<file path="src/rtl/subleq_pkg.sv">
// Shared types and constants for the SUBLEQ control path.
// SUBLEQ_STEP_EN adds the single-step wait state.
package subleq_pkg;

  localparam int unsigned DefAw     = 8;
  localparam int unsigned DefDw     = 8;
  localparam int unsigned INSTR_LEN = 3;
  localparam int unsigned HLT_ADDR  = 0;

  typedef enum logic [3:0] {
    StIdle,
    StFetchA,
    StFetchB,
    StFetchC,
    StLoadA,
    StLoadB,
    StWrite,
    StBranch,
    StHalt
`ifdef SUBLEQ_STEP_EN
    , StStepWait
`endif
  } state_e;

endpackage

</file>
<file path="src/rtl/subleq_alu.sv">
// SUBLEQ arithmetic: res = opB - opA (wrapping) and the "less than or equal to zero" flag.
module subleq_alu
  import subleq_pkg::*;
#(
  parameter int unsigned DW = DefDw
) (
  input  logic [DW-1:0] op_a_i,
  input  logic [DW-1:0] op_b_i,
  output logic [DW-1:0] res_o,
  output logic          leq_o
);

  assign res_o = op_b_i - op_a_i;
  assign leq_o = res_o[DW-1] | (res_o == '0);

endmodule

</file>
<file path="src/rtl/subleq_ctrl.sv">
// Instruction sequencer for the SUBLEQ core: fetch A/B/C, load operands, write back, branch.
// Optional SUBLEQ_STEP_EN adds step_i and a wait state after every instruction.
module subleq_ctrl
  import subleq_pkg::*;
#(
  parameter int unsigned AW = DefAw,
  parameter int unsigned DW = DefDw
) (
  input  logic          clk_i,
  input  logic          rst_ni,
  input  logic          run_i,
`ifdef SUBLEQ_STEP_EN
  input  logic          step_i,
`endif
  input  logic [AW-1:0] pc_i,
  output logic [AW-1:0] pc_new_o,
  output logic          pc_we_o,
  output logic          mem_req_o,
  output logic          mem_we_o,
  output logic [AW-1:0] mem_addr_o,
  output logic [DW-1:0] mem_wdata_o,
  input  logic [DW-1:0] mem_rdata_i,
  input  logic          mem_ack_i,
  output logic          busy_o,
  output logic          halted_o
);

  localparam logic [AW-1:0] HltPc  = AW'(HLT_ADDR);
  localparam logic [AW-1:0] InstrLen = AW'(INSTR_LEN);
  localparam logic [AW-1:0] AddrOne  = AW'(1);

  state_e        state_q;
  logic [AW-1:0] a_q, b_q, c_q;
  logic [DW-1:0] op_a_q, op_b_q;
  logic [AW-1:0] pc_new_q, mem_addr_q;
  logic [DW-1:0] mem_wdata_q;
  logic          pc_we_q, mem_req_q, mem_we_q;

  logic [DW-1:0] alu_op_b, alu_res;
  logic          alu_leq;

  // In LOAD_B the operand is still on the bus, so the write data can be registered at its ack.
  assign alu_op_b = (state_q == StLoadB) ? mem_rdata_i : op_b_q;

  subleq_alu #(
    .DW(DW)
  ) u_alu (
    .op_a_i(op_a_q),
    .op_b_i(alu_op_b),
    .res_o (alu_res),
    .leq_o (alu_leq)
  );

  always_ff @(posedge clk_i or negedge rst_ni) begin
    if (!rst_ni) begin
      state_q     <= StIdle;
      a_q         <= '0;
      b_q         <= '0;
      c_q         <= '0;
      op_a_q      <= '0;
      op_b_q      <= '0;
      pc_new_q    <= '0;
      pc_we_q     <= 1'b0;
      mem_req_q   <= 1'b0;
      mem_we_q    <= 1'b0;
      mem_addr_q  <= '0;
      mem_wdata_q <= '0;
    end else begin
      unique case (state_q)
        StIdle: begin
          if (run_i) begin
            if (pc_i == HltPc) begin
              state_q <= StHalt;
            end else begin
              state_q    <= StFetchA;
              mem_req_q  <= 1'b1;
              mem_addr_q <= pc_i;
            end
          end
        end
        StFetchA: begin
          if (mem_ack_i) begin
            a_q        <= AW'(mem_rdata_i);
            mem_addr_q <= mem_addr_q + AddrOne;
            state_q    <= StFetchB;
          end
        end
        StFetchB: begin
          if (mem_ack_i) begin
            b_q        <= AW'(mem_rdata_i);
            mem_addr_q <= mem_addr_q + AddrOne;
            state_q    <= StFetchC;
          end
        end
        StFetchC: begin
          if (mem_ack_i) begin
            c_q        <= AW'(mem_rdata_i);
            mem_addr_q <= a_q;
            state_q    <= StLoadA;
          end
        end
        StLoadA: begin
          if (mem_ack_i) begin
            op_a_q     <= mem_rdata_i;
            mem_addr_q <= b_q;
            state_q    <= StLoadB;
          end
        end
        StLoadB: begin
          if (mem_ack_i) begin
            op_b_q      <= mem_rdata_i;
            mem_we_q    <= 1'b1;
            mem_wdata_q <= alu_res;
            state_q     <= StWrite;
          end
        end
        StWrite: begin
          if (mem_ack_i) begin
            mem_req_q <= 1'b0;
            mem_we_q  <= 1'b0;
            pc_new_q  <= alu_leq ? c_q : pc_i + InstrLen;
            pc_we_q   <= 1'b1;
            state_q   <= StBranch;
          end
        end
        StBranch: begin
          pc_we_q <= 1'b0;
          if (pc_new_q == HltPc) begin
            state_q <= StHalt;
`ifdef SUBLEQ_STEP_EN
          end else begin
            state_q <= StStepWait;
          end
`else
          end else if (run_i) begin
            // pc_i only reflects pc_new after this edge, so fetch from the registered copy.
            state_q    <= StFetchA;
            mem_req_q  <= 1'b1;
            mem_addr_q <= pc_new_q;
          end else begin
            state_q <= StIdle;
          end
`endif
        end
`ifdef SUBLEQ_STEP_EN
        StStepWait: begin
          if (!run_i) begin
            state_q <= StIdle;
          end else if (step_i) begin
            state_q    <= StFetchA;
            mem_req_q  <= 1'b1;
            mem_addr_q <= pc_i;
          end
        end
`endif
        StHalt: state_q <= StHalt;
        default: begin
          state_q   <= StIdle;
          mem_req_q <= 1'b0;
          mem_we_q  <= 1'b0;
          pc_we_q   <= 1'b0;
        end
      endcase
    end
  end

  assign pc_new_o    = pc_new_q;
  assign pc_we_o     = pc_we_q;
  assign mem_req_o   = mem_req_q;
  assign mem_we_o    = mem_we_q;
  assign mem_addr_o  = mem_addr_q;
  assign mem_wdata_o = mem_wdata_q;
  assign halted_o    = (state_q == StHalt);
`ifdef SUBLEQ_STEP_EN
  assign busy_o = !(state_q inside {StIdle, StHalt, StStepWait});
`else
  assign busy_o = !(state_q inside {StIdle, StHalt});
`endif

endmodule

</file>
<file path="config.mk">
export PLATFORM = asap7
export DESIGN_NAME = subleq_ctrl
export DESIGN_NICKNAME = d
export VERILOG_FILES = /design/src/rtl/subleq_pkg.sv /design/src/rtl/subleq_alu.sv /design/src/rtl/subleq_ctrl.sv
export SDC_FILE = /design/constraint.sdc
export NUM_CORES = 1
export LEC_CHECK = 0
export BUFFER_PORTS_ARGS = -buffer_cell BUFx4_ASAP7_75t_R
export CAP_MARGIN = 5
export CELL_PAD_IN_SITES_DETAIL_PLACEMENT = 0
export CELL_PAD_IN_SITES_GLOBAL_PLACEMENT = 2
export CORE_ASPECT_RATIO = 2
export CORE_UTILIZATION = 36
export CORNER = WC
export CTS_CLUSTER_DIAMETER = 25
export DETAILED_ROUTE_END_ITERATION = 10
export PLACE_DENSITY_LB_ADDON = 0.1
export SKIP_CTS_REPAIR_TIMING = 1
export SKIP_LAST_GASP = 1
export SYNTH_ARGS = -nofsm -noshare
export SYNTH_HDL_FRONTEND = slang
export SYNTH_SLANG_ARGS = --single-unit
</file>
<file path="constraint.sdc">
# times in ps, capacitances in fF
create_clock -name clk_i -period 770 [get_ports clk_i]
set_input_delay 154 -clock clk_i [delete_from_list [all_inputs] [get_ports clk_i]]
set_output_delay 154 -clock clk_i [all_outputs]
set_load 0.5 [all_outputs]
</file>
# After elaboration in Yosys (flattened, before gate mapping)
# Index checks and enable logic that the tools add are counted.
[classes]
add_sub_neg = 3
eq_ne = 19
n_mux = 30
bitwise_logic = 4
n_reduce_logical = 22
[ops]
columns = ["operator", "count"]
rows = [
  ["$mux 8", 9],
  ["$pmux 8 s5", 1],
  ["$mux 4", 9],
  ["$pmux 4 s9", 1],
  ["$logic_not 8->1", 3],
  ["$ne 2x2->1 const B", 10],
  ["$eq 4x3->1 const B", 4],
  ["$reduce_and 2->1", 7],
  ["$reduce_or 7->1", 2],
  ["$add 8x1->8 const B", 1],
  ["$add 8x2->8 const B", 1],
  ["$eq 4x2->1 const B", 2],
  ["$reduce_and 8->1", 1],
  ["$sub 8x8->8", 1],
  ["$mux 1", 7],
  ["$reduce_and 7->1", 1],
  ["$reduce_and 6->1", 1],
  ["$reduce_or 6->1", 1],
  ["$reduce_bool 5->1", 1],
  ["$eq 4x1->1 const B", 1],
  ["$eq 4x4->1 const B", 1],
  ["$logic_not 4->1", 1],
  ["$pmux 1 s4", 1],
  ["$not 1->1", 3],
  ["8 further kinds", 8],
]
[word_totals]
ff_bits = 71
input_bits = 20
out_inout_bits = 29
word_cells = 90

# Depth between registers and ports, before layout
# Gate-level depths: netlist of the first run.
[logic_depth]
ltp_word = 6
mapped_depth = 17
ltp_nobuf = 14

# Hierarchy
# From an unflattened synthesis of the first run, not the netlist that was laid out.
[unflattened]
hier_cells = 496
area_unflattened_um2 = 66.499
[modules_own_cells]
columns = ["mod", "n_inst", "cells_per_inst", "area_per_inst_um2", "seq_area_each_um2"]
rows = [
  ["subleq_ctrl", 1, 431, 59.268, 26.915],
  ["subleq_alu", 1, 65, 7.232, 0.000],
]

# Worst setup path before layout of the first run
# Ideal clock, no wire load.
[synth_path]
path_kind = "flip-flop to flip-flop"
start = "register state_q[3]"
end = "register pc_new_q[1] (netlist: pc_new_o[1])"
setup_ps = 40.1
arrival_time_ps = 838.5
required_time_ps = 729.9
path_slack_ps = -108.5
path_stages_with_launch = 18
n_path_buf = 4
synth_period_minus_slack_ps = 878.5
path_cell_list = "DFFASRHQNx1 -> INVx2 -> OR4x1 -> BUFx3 -> AO21x1 -> BUFx2 -> FAx1 -> OR2x2 -> OR5x1 -> OA211x2 -> OA31x2 -> OA211x2 -> OR4x1 -> AO32x1 -> BUFx6f -> BUFx12f -> OA21x2 -> AOI22x1"
[synth_between]
elab_chain_cells = 6
[synth_rtl]
columns = ["item", "line", "rtl"]
rows = [
  ["start: declaration", "subleq_ctrl.sv:32", "state_e state_q;"],
  ["start signal: assignment", "subleq_ctrl.sv:56", "state_q <= StIdle;"],
  ["start signal: assignment", "subleq_ctrl.sv:73", "state_q <= StHalt;"],
  ["start signal: assignment", "subleq_ctrl.sv:75", "state_q <= StFetchA;"],
  ["$eq 4x3->1", "subleq_ctrl.sv:43", "assign alu_op_b = (state_q == StLoadB) ? mem_rdata_i : op_b_q;"],
  ["$mux 8", "subleq_ctrl.sv:43", ""],
  ["$sub 8x8->8", "subleq_alu.sv:13", "assign res_o = op_b_i - op_a_i;"],
  ["$logic_not 8->1", "subleq_alu.sv:14", "assign leq_o = res_o[DW-1] | (res_o == '0);"],
  ["$or 1x1->1", "subleq_alu.sv:14", ""],
  ["$mux 8", "subleq_ctrl.sv:121", "pc_new_q <= alu_leq ? c_q : pc_i + InstrLen;"],
  ["end signal: assignment", "subleq_ctrl.sv:121", ""],
  ["end: declaration", "subleq_ctrl.sv:35", "logic [AW-1:0] pc_new_q, mem_addr_q;"],
]
# Several ways; a longest one is shown, not always the timed one.
# A chain may end at the register's enable or synchronous reset.

# Final worst setup path of the first run
[layout_path]
start = "register state_q[0]"
end = "register pc_new_q[1] (netlist: pc_new_o[1])"
# The elaborated chain is that of the path after synthesis.

==> run summary, run 1 <==
- final critical-path share of the clock period: 1.09
- number of CTS-inserted buffers: 9
- share of layout cells above drive strength 1: 0.307
- cell internal power dissipation: 88.6 uW
- HP Class: register to register
- # clock sinks: 71
- unrepaired setup endpoints after global routing: yes
- via count: 5,172
- reported net switching power: 42.0 uW
- highest attainable clock frequency: 1200 MHz
- number of nets in the layout: 655
- cell area reported after detailed placement: 79.7 um^2
- final std cell area, no fill: 81.6 um^2
- mean instance size in the synthesized netlist: 0.135 um^2
- synth top area cells: DFFASRHQNx1, AO21x1, NOR2x1
- normalized max-slew margin: 0.270
- clock latency at the later pin of the worst-skew pair: 97 ps
- Placeable Area: 184 um^2
- total power after layout: 132 uW
- leakage power: 998 nW
- final-report max-slew violation count: 0
- data arrival at the endpoint of the critical path: 898 ps
- slack of the worst reg-to-reg path: -66 ps
- net switching fraction of the power: 0.319
- most frequent cell after synthesis: DFFASRHQNx1
- share of synthesized registers carrying an async set or reset: 1.00
- Clock transition at path regs: 40 ps
- max capacitance violation total: 0
- total length of routed wires: 1890 um
- number of buffers inserted by port buffering: 48
- Worst Max-Slew Pin Slew: 234 ps
- sequential element share of the synthesized area: 0.398
- final design utilization: 0.443
- routed wire length on M4: 103 um
- data required time at the worst endpoint: 832 ps
- failing checks: setup timing
- Setup Skew: 7.46 ps
- Worst path max stage delay: 124 ps
- critical-path maximum fanout: 16
- Routed M3 length: 1170 um
- worst setup margin: -65.9 ps
- routed wirelength normalized by instance count: 2.42 um
- combinational fraction of design power: 0.085
- largest net degree at the start of global routing: 49
- starting density of the core: 0.367
- post-detailed-route DRC marker count: 0
- cell taking the most area after synthesis: DFFASRHQNx1
- Yosys warning total: 1
- flip-flop and latch count after synthesis: 71
- CTS H-Tree Depth: 3
- class of the most critical setup path: register to register
- endpoint kind of the worst setup timing path: register
- total die area: 250 um^2
- buffers from clock root to sink, at most: 2
- via/cell ratio: 6.62
- sequential power share: 0.468
- via count of the first global-routing pass: 4,889
- Routed Antenna Nets: 0
- Netlist Area Pre-Place: 67.6 um^2
- final critical delay including setup and external delays: 836 ps
- count of endpoints failing setup in the final report: 8
- number of distinct library cells after synthesis: 43
- worst-case reg-to-reg path depth: 14
- final-report hold violation count: 0
- wire length of the first global-routing pass: 2780 um
- end of the worst register-to-register path: pc_new_o[1]$_DFFE_PN0P_
- hold endpoint: mem_we_o$_DFFE_PN0P_
- Total GRT Usage: 0.0935
- height of the chip: 21.4 um
- launch point of the worst reg-to-reg path: state_q[0]$_DFFE_PN0P_
- # rows: 71
- slowest CP cell: DFFASRHQNx1
- clock tree root buffer cell: BUFx4
- total power density per cell area: 1610 nW/um^2
- most instantiated flip-flop cell in the synthesis netlist: DFFASRHQNx1
- Boundary Pins: 49
- placer's final routability congestion estimate: 0.540
- nature of the critical path startpoint: register
- most numerous cell types in the synthesized netlist: DFFASRHQNx1, AO21x1, INVx1, NOR2x1, OA21x2
- Critical Path, Cell by Cell: INVx2 > AND5x1 > AO21x1 > FAx1 > OR2x2 > OR5x1 > OA211x2 > OA31x2 > OA211x2 > OR4x1 > AO32x1 > BUFx6f > OA21x2 > AOI22x1
- cell depth of the worst min-delay path: 1
- synthesized instance count: 499
- cell occurring most often along the worst timing path: OA211x2
- worst vdd rail ir drop: 668 uV
- Diodes inserted: 0
- HPWL reported at the end of detailed placement: 1470 um
- total iterations of the first detailed-routing run: 4
- startpoint of the tightest hold check path: mem_we_o$_DFFE_PN0P_
- residual overflow from global routing: 0
- fraction of power consumed by the clock network: 0.447
- number of DRC markers in iteration 0: 84
- CTS tree: done
- chip width: 11.7 um
- status: complete, but fails checks
- Syn-to-layout area delta: 20.7%
- Yosys top cell area share: 0.398
- M2 wire length: 567 um
[worst max-delay path by stage]
stage | depth (start not counted) | startpoint | to | slack, ps
finish | 14 | state_q[0]$_DFFE_PN0P_ | pc_new_o[1]$_DFFE_PN0P_ | -66
global placement | 15 | mem_rdata_i[1] | pc_new_o[1]$_DFFE_PN0P_ | -99
floorplan | 17 | state_q[3]$_DFFE_PN0P_ | pc_new_o[1]$_DFFE_PN0P_ | -95
detailed placement | 15 | mem_rdata_i[1] | pc_new_o[1]$_DFFE_PN0P_ | -103
CTS | 14 | state_q[0]$_DFFE_PN0P_ | pc_new_o[1]$_DFFE_PN0P_ | -60
global route | 14 | state_q[0]$_DFFE_PN0P_ | pc_new_o[1]$_DFFE_PN0P_ | -78
[worst max-delay path, delay by kind of cell, from the launching register on]
| kind | cells | cell delay (ps) |
|---|---|---|
| buf+inv | 2 | 74 |
| flops | 1 | 124 |
| simple gates | 4 | 240 |
| fa+ha+maj | 1 | 40 |
| compound gates | 7 | 316 |
[final cells by class]
type	instances	area, um^2
repair buffers	83	7.54
flip-flops and latches	71	26.9
inverters	64	2.87
multi-input cells	334	35.3
clock inverters	6	0.525
clock buffers	10	1.12
tie cells	71	3.11
fillers	1013	103
well taps	142	4.14
[per-stage QoR]
stage	worst slack (ps)	hold slack, ps	cells	setup TNS (ps)
global placement	-98.7	86.2	762	-787
finish	-65.9	84.6	781	-503
floorplan	-94.6	81.6	569	-672
CTS	-60.4	86.6	778	-451
detailed placement	-103	87.2	762	-814
global route	-77.7	80.7	781	-596
[power by group through the flow]
stage	Combinational [mW]	Sequential [mW]	Clock (mW)
floorplan	0.00494	0.0636	0
global placement	0.0111	0.0636	0
detailed placement	0.0112	0.0636	0
CTS	0.0112	0.0616	0.0599
global route	0.0119	0.0615	0.0623
finish	0.0112	0.0616	0.0589
[layer usage]
| metal | up-vias | part of all wire | GRT usage |
|---|---|---|---|
| M7 | - | 0 | 0 |
| M6 | 0 | 0 | 0 |
| M5 | 0 | 0.027 | 0.0295 |
| M4 | 39 | 0.054 | 0.0171 |
| M3 | 243 | 0.62 | 0.239 |
| M2 | 2954 | 0.30 | 0.157 |
| M1 | 1936 | - | - |
[cell families after synthesis]
kind of cell | Yosys count | synth area share
and+or+nand+nor | 159 | 0.218
AOI/OAI and AO/OA | 158 | 0.265
buffers and inverters | 93 | 0.0781
DFF | 71 | 0.398
xor gates and xnor gates | 15 | 0.0356
adders and majority gates | 2 | 0.00496
other | 1 | 0.000647
[registers in the layout, summed over array words and instances (netlist names)]
register,count
op_b_q,8
op_a_q,8
a_q,8
pc_new_o,8
c_q,8
mem_addr_o,8
mem_wdata_o,8
state_q,4
pc_we_o,1
mem_we_o,1
mem_req_o,1
b_q,8
[cells in the final DEF, fill, tap and decap left out, types with 2 or more instances in the layout]
| cell | instances |
|---|---|
| AOI21x1 | 4 |
| OA22x2 | 2 |
| AO211x2 | 6 |
| AND5x1 | 13 |
| DFFASRHQNx1 | 71 |
| AO221x1 | 4 |
| OA21x2 | 28 |
| XNOR2x2 | 7 |
| OR2x2 | 8 |
| OA211x2 | 9 |
| OR5x1 | 4 |
| OAI21x1 | 7 |
| NOR2x1 | 45 |
| AOI22x1 | 3 |
| TIEHIx1 | 71 |
| AND4x1 | 6 |
| BUFx2 | 33 |
| INVx3 | 2 |
| OR3x1 | 10 |
| XOR2x2 | 8 |
| OAI22x1 | 3 |
| AO21x1 | 67 |
| AND2x2 | 20 |
| AND3x1 | 20 |
| BUFx4 | 57 |
| AO22x1 | 6 |
| AO32x1 | 9 |
| INVx2 | 3 |
| AOI211x1 | 6 |
| NAND2x1 | 26 |
| OR4x1 | 5 |
| INVx1 | 60 |
| INVx4 | 4 |
(Power assumes the default switching activity.)
==> run 2: changes to the inputs <==
Settings changed: PLACE_DENSITY set to 0.83, PLACE_DENSITY_LB_ADDON 0.1 to not set.
==> run 2 against run 1 <==
The flow still finishes with violations (setup timing); critical endpoint is now pc_new_o[2]$_DFFE_PN0P_; critical path type unchanged; first-iteration DRC count shrank 25%; final cell count up 0.64%; clock-buffer cell count stayed put; global-route usage shrank 0.70 points; setup slack gained 21 ps; highest routed layer unchanged; cell area increased by 1.3%.
==> run summary, run 2 (synthesis gave the netlist of run 1 again) <==
- CTS tree: done
- Routed Antenna Nets: 0
- Critical Path, Cell by Cell: BUFx3 > AND5x1 > AO21x1 > NOR2x1 > FAx1 > OR2x2 > OR5x1 > OA211x2 > OA31x2 > OA211x2 > OR4x1 > AO32x1 > BUFx6f > OA21x2 > AOI22x1
- total power density per cell area: 1610 nW/um^2
- area occupied by multi-input gates: 35.5 um^2
- height of the chip: 21.4 um
- total die area: 250 um^2
- residual overflow from global routing: 0
- via count of the first global-routing pass: 4,814
- total iterations of the first detailed-routing run: 3
- Total GRT Usage: 0.0865
- critical-path maximum fanout: 8
- via/cell ratio: 6.55
- final critical delay including setup and external delays: 815 ps
- status: complete, but fails checks
- number of DRC markers in iteration 0: 63
- Filler Cells Inserted: 1,023
- worst hold-check slack: 85.1 ps
- number of CTS-inserted buffers: 9
- data arrival at the endpoint of the critical path: 877 ps
- # clock sinks: 71
- # rows: 71
- Worst path max stage delay: 117 ps
- buffers from clock root to sink, at most: 2
- failing checks: setup timing
- HP Class: input port to async pin
- count of endpoints failing setup in the final report: 8
- critical path depth: 15
- worst setup margin: -44.7 ps
- unrepaired setup endpoints after global routing: yes
- slowest CP cell: DFFASRHQNx1
- share of layout cells above drive strength 1: 0.314
- final-report hold violation count: 0
- Worst Max-Slew Pin Slew: 223 ps
- via count: 5,148
- cell area reported after detailed placement: 79.8 um^2
- number of buffers inserted by port buffering: 48
- class of the most critical setup path: register to register
- final std cell area, no fill: 82.6 um^2
- highest attainable clock frequency: 1230 MHz
- clock tree root buffer cell: BUFx4
- post-detailed-route DRC marker count: 0
- critical path's top delay family: compound AO/OA/AOI/OAI gates
- clock latency at the later pin of the worst-skew pair: 96 ps
- leading cell types in the layout, fill and taps excluded: DFFASRHQNx1, TIEHIx1, AO21x1, INVx1, BUFx4
- worst vdd rail ir drop: 585 uV
- Clock transition at path regs: 38 ps
- number of nets in the layout: 660
- total length of routed wires: 1770 um
- starting density of the core: 0.367
- Syn-to-layout area delta: 22.3%
- final critical-path share of the clock period: 1.06
- chip width: 11.7 um
- HPWL reported at the end of detailed placement: 1400 um
- Boundary Pins: 49
- leakage power: 1010 nW
- Sequential Area: 26.9 um^2
- endpoint kind of the worst setup timing path: register
- routed wirelength normalized by instance count: 2.25 um
- cell occurring most often along the worst timing path: OA211x2
- worst-case reg-to-reg path depth: 15
- final-report max-slew violation count: 0
- max capacitance violation total: 0
- Placeable Area: 184 um^2
- placer's final routability congestion estimate: 0.562
- worst path buffer plus inverter count: 2
- CTS H-Tree Depth: 3
- wire length of the first global-routing pass: 2640 um
- nature of the critical path startpoint: register
- Setup Skew: 7.96 ps
- Diodes inserted: 0
- largest net degree at the start of global routing: 50
- normalized max-slew margin: 0.303
- data required time at the worst endpoint: 832 ps
run 2: final cells by class:
class,count,share of cell area
tap,142,0.0501
tie,71,0.0376
sequential,71,0.326
multi-input combinational,334,0.430
clock inverter,6,0.0125
timing repair buffer,88,0.0960
clock buffer,10,0.0136
inverter,64,0.0348
run 2: power breakdown:
| part | internal (mW) | leakage, nW | switching (mW) |
|---|---|---|---|
| clock | 0.0249 | 29.4 | 0.0356 |
| sequential | 0.0614 | 181 | 0 |
| combinational | 0.00336 | 800 | 0.00720 |
| total | 0.0896 | 1010 | 0.0428 |
run 2: metrics by stage:
step / setup TNS, ps / setup WS, ps / total power [mW] / util / instances
final: -327 / -44.7 / 0.133 / 0.448 / 786
after global routing: -450 / -61.3 / 0.138 / 0.448 / 786
after CTS: -360 / -54.5 / 0.135 / 0.445 / 780
after detailed placement: -810 / -107 / 0.0749 / 0.433 / 764
after global placement: -795 / -105 / 0.0749 / 0.433 / 764
after floorplan: -672 / -94.6 / 0.0685 / - / 569
run 2: path summary, 6_finish.rpt:
kind,start,end,slack (ps)
worst max-delay path,state_q[1]$_DFFE_PN0P_,pc_new_o[2]$_DFFE_PN0P_,-45
worst max register to register,state_q[1]$_DFFE_PN0P_,pc_new_o[2]$_DFFE_PN0P_,-45
max in group asynchronous,rst_ni,c_q[0]$_DFFE_PN0P_,495
worst min register to register,mem_we_o$_DFFE_PN0P_,mem_we_o$_DFFE_PN0P_,86
min in group clk_i,mem_we_o$_DFFE_PN0P_,mem_we_o$_DFFE_PN0P_,86
worst min-delay path,rst_ni,b_q[4]$_DFFE_PN0P_,85
run 2: per-layer routing:
layer / track usage / vias to the layer above / share of wire / routed length (um)
M1: - / 1946 / - / -
M2: 0.149 / 2938 / 0.31 / 542
M3: 0.215 / 220 / 0.60 / 1060
M4: 0.0168 / 44 / 0.054 / 96
M5: 0.0306 / 0 / 0.037 / 66
M6: 0 / 0 / 0 / 0
M7: 0 / - / 0 / 0
==> run 3: changes to the inputs <==
Settings changed: CORE_UTILIZATION 36 to 43, PLACE_DENSITY 0.83 to 0.92, SYNTH_HIERARCHICAL set to 1, SYNTH_MINIMUM_KEEP_SIZE set to 0.
Clock period 770 ps to 1011 ps, I/O delays scaled along.
==> run 3 against run 2 <==
The run now ends clean; clock skew down 1.7 ps; sequential power up 130%; maximum frequency down 7.4%; first-iteration DRC count up 78%; die area down 15%; critical endpoint is now pc_new_o[0]$_DFFE_PN0P_.
==> run summary, run 3 <==
- chip width: 10.8 um
- cell area reported after detailed placement: 76.5 um^2
- most frequent cell after synthesis: INVx1
- total die area: 211 um^2
- via count of the first global-routing pass: 4,566
- # clock sinks: 71
- Routed Antenna Nets: 0
- largest net degree at the start of global routing: 41
- data arrival at the endpoint of the critical path: 944 ps
- clock tree root buffer cell: BUFx4
- flip-flop and latch count after synthesis: 71
- count of endpoints failing setup in the final report: 0
- most numerous cell types in the synthesized netlist: INVx1, DFFASRHQNx1, AO21x1, NOR2x1, NAND2x1
- most frequent standard cell in the layout excluding fill and tap cells: INVx1
- final critical-path share of the clock period: 0.870
- unrepaired setup endpoints after global routing: no
- total power density per cell area: 6230 nW/um^2
- HPWL reported at the end of detailed placement: 1230 um
- final std cell area, no fill: 78.4 um^2
- worst setup margin: 131 ps
- wire length of the first global-routing pass: 2390 um
- Netlist Area Pre-Place: 66.5 um^2
- post-detailed-route DRC marker count: 0
- TNS Setup: 0 ps
- synthesized instance count: 496
- total length of routed wires: 1560 um
- CTS tree: done
- Worst Max-Slew Pin Slew: 233 ps
- Setup Skew: 6.28 ps
- number of CTS-inserted buffers: 9
- leakage power: 690 nW
- Syn-to-layout area delta: 18.0%
- final-report max-slew violation count: 0
- class of the most critical setup path: register to register
- most instantiated flip-flop cell in the synthesis netlist: DFFASRHQNx1
- # rows: 64
- clock latency at the later pin of the worst-skew pair: 91 ps
- Diodes inserted: 0
- total iterations of the first detailed-routing run: 5
- data required time at the worst endpoint: 1075 ps
- final-report hold violation count: 0
- Sequential Area: 26.9 um^2
- height of the chip: 19.6 um
- starting density of the core: 0.440
- Yosys warning total: 33
- Total GRT Usage: 0.0921
- final critical delay including setup and external delays: 880 ps
- via/cell ratio: 6.46
- normalized max-slew margin: 0.273
- number of DRC markers in iteration 0: 112
- endpoint kind of the worst setup timing path: register
- status: finished clean
- placer's final routability congestion estimate: 0.603
- leading cell types in the layout, fill and taps excluded: INVx1, DFFASRHQNx1, TIEHIx1, AO21x1, BUFx4
- share of layout cells above drive strength 1: 0.282
- worst vdd rail ir drop: 1550 uV
- cell taking the most area after synthesis: DFFASRHQNx1
- number of distinct library cells after synthesis: 45
- final design utilization: 0.519
- Clock transition at path regs: 35 ps
- synth top area cells: DFFASRHQNx1, AO21x1, NOR2x1
- nature of the critical path startpoint: register
- Placeable Area: 151 um^2
- mean instance size in the synthesized netlist: 0.134 um^2
- Boundary Pins: 49
- share of synthesized registers carrying an async set or reset: 1.00
- max capacitance violation total: 0
- Yosys top cell area share: 0.405
- via count: 4,765
- Place WS: 143 ps
- critical-path maximum fanout: 11
- HP Class: register to register
- sequential element share of the synthesized area: 0.405
- routed wirelength normalized by instance count: 2.11 um
- CTS H-Tree Depth: 3
- residual overflow from global routing: 0
- number of nets in the layout: 626
- highest attainable clock frequency: 1140 MHz
- buffers from clock root to sink, at most: 2
- area occupied by multi-input gates: 34.1 um^2
- Filler Cells Inserted: 843
- number of buffers inserted by port buffering: 48
-- run 3: changes by cell type after synthesis, moves of 5 or more --
cell      delta
AND5x1       -7
AOI21x1      +6
AOI211x1     -5
MAJx2        +5
NAND2x1      +8
INVx1       +10
NOR2x1       +6
AO211x2      -5
AND3x1      -15
OA211x2      +6
AND2x2      -10
XNOR2x2      +6
AO32x1       -5
-- run 3: power breakdown --
group          internal [mW]  total (mW)  switching, mW
combinational          0.154       0.299          0.145
clock                 0.0266      0.0492         0.0226
sequential             0.113       0.140         0.0272
-- run 3: cells by family after synthesis --
family          Yosys count  synth area share
xor+xnor                 21            0.0511
other cells               1          0.000658
compound gates          152             0.245
flops                    71             0.405
fa+ha+maj                 7            0.0149
simple gates            144             0.202
buf+inv                 100            0.0811
-- run 3: cell type report --
| class | instances | share of cell area |
|---|---|---|
| inverters | 73 | 0.0409 |
| repair buffers | 55 | 0.0690 |
| flip-flops and latches | 71 | 0.343 |
| clock inverters | 1 | 0.000929 |
| clock buffers | 15 | 0.0236 |
| well taps | 128 | 0.0476 |
| tie cells | 71 | 0.0396 |
| multi-input cells | 324 | 0.435 |
-- run 3: critical path: stages, from the launching register on --
cell	delay, ps
DFFASRHQNx1	93
INVx1	38
OR4x1	109
OA21x2	68
OR2x2	42
FAx1	61
INVx1	32
MAJx2	47
AO221x1	53
NAND3x1	34
AND5x1	65
AO211x2	69
INVx1	49
NAND2x1	24
OA211x2	41
AO21x1	25
-- run 3: final timing paths --
path,start,to,slack [ps],depth (start not counted)
max in group asynchronous,rst_ni,c_q[3]$_DFFE_PN0P_,677,2
min in group asynchronous,rst_ni,mem_addr_o[0]$_DFFE_PN0P_,134,1
worst max-delay path,state_q[3]$_DFFE_PN0P_,pc_new_o[0]$_DFFE_PN0P_,131,15
worst min register to register,mem_we_o$_DFFE_PN0P_,mem_we_o$_DFFE_PN0P_,84,1
worst max register to register,state_q[3]$_DFFE_PN0P_,pc_new_o[0]$_DFFE_PN0P_,131,15
worst min-delay path,mem_we_o$_DFFE_PN0P_,mem_we_o$_DFFE_PN0P_,84,1
-- run 3: through the flow --
step	hold slack, ps	power [mW]	std cells
after floorplan	81.0	0.387	566
after global placement	84.9	0.438	722
after detailed placement	85.5	0.440	722
after CTS	85.1	0.490	738
after global routing	88.7	0.508	738
final	84.2	0.489	738
-- run 3: per-layer routing --
metal / GRT usage / vias up / routed length [um]
M6: 0 / 0 / 0
M5: 0.0346 / 0 / 65
M7: 0 / - / 0
M4: 0.0165 / 46 / 84
M1: - / 1813 / -
M3: 0.232 / 224 / 955
M2: 0.152 / 2682 / 456
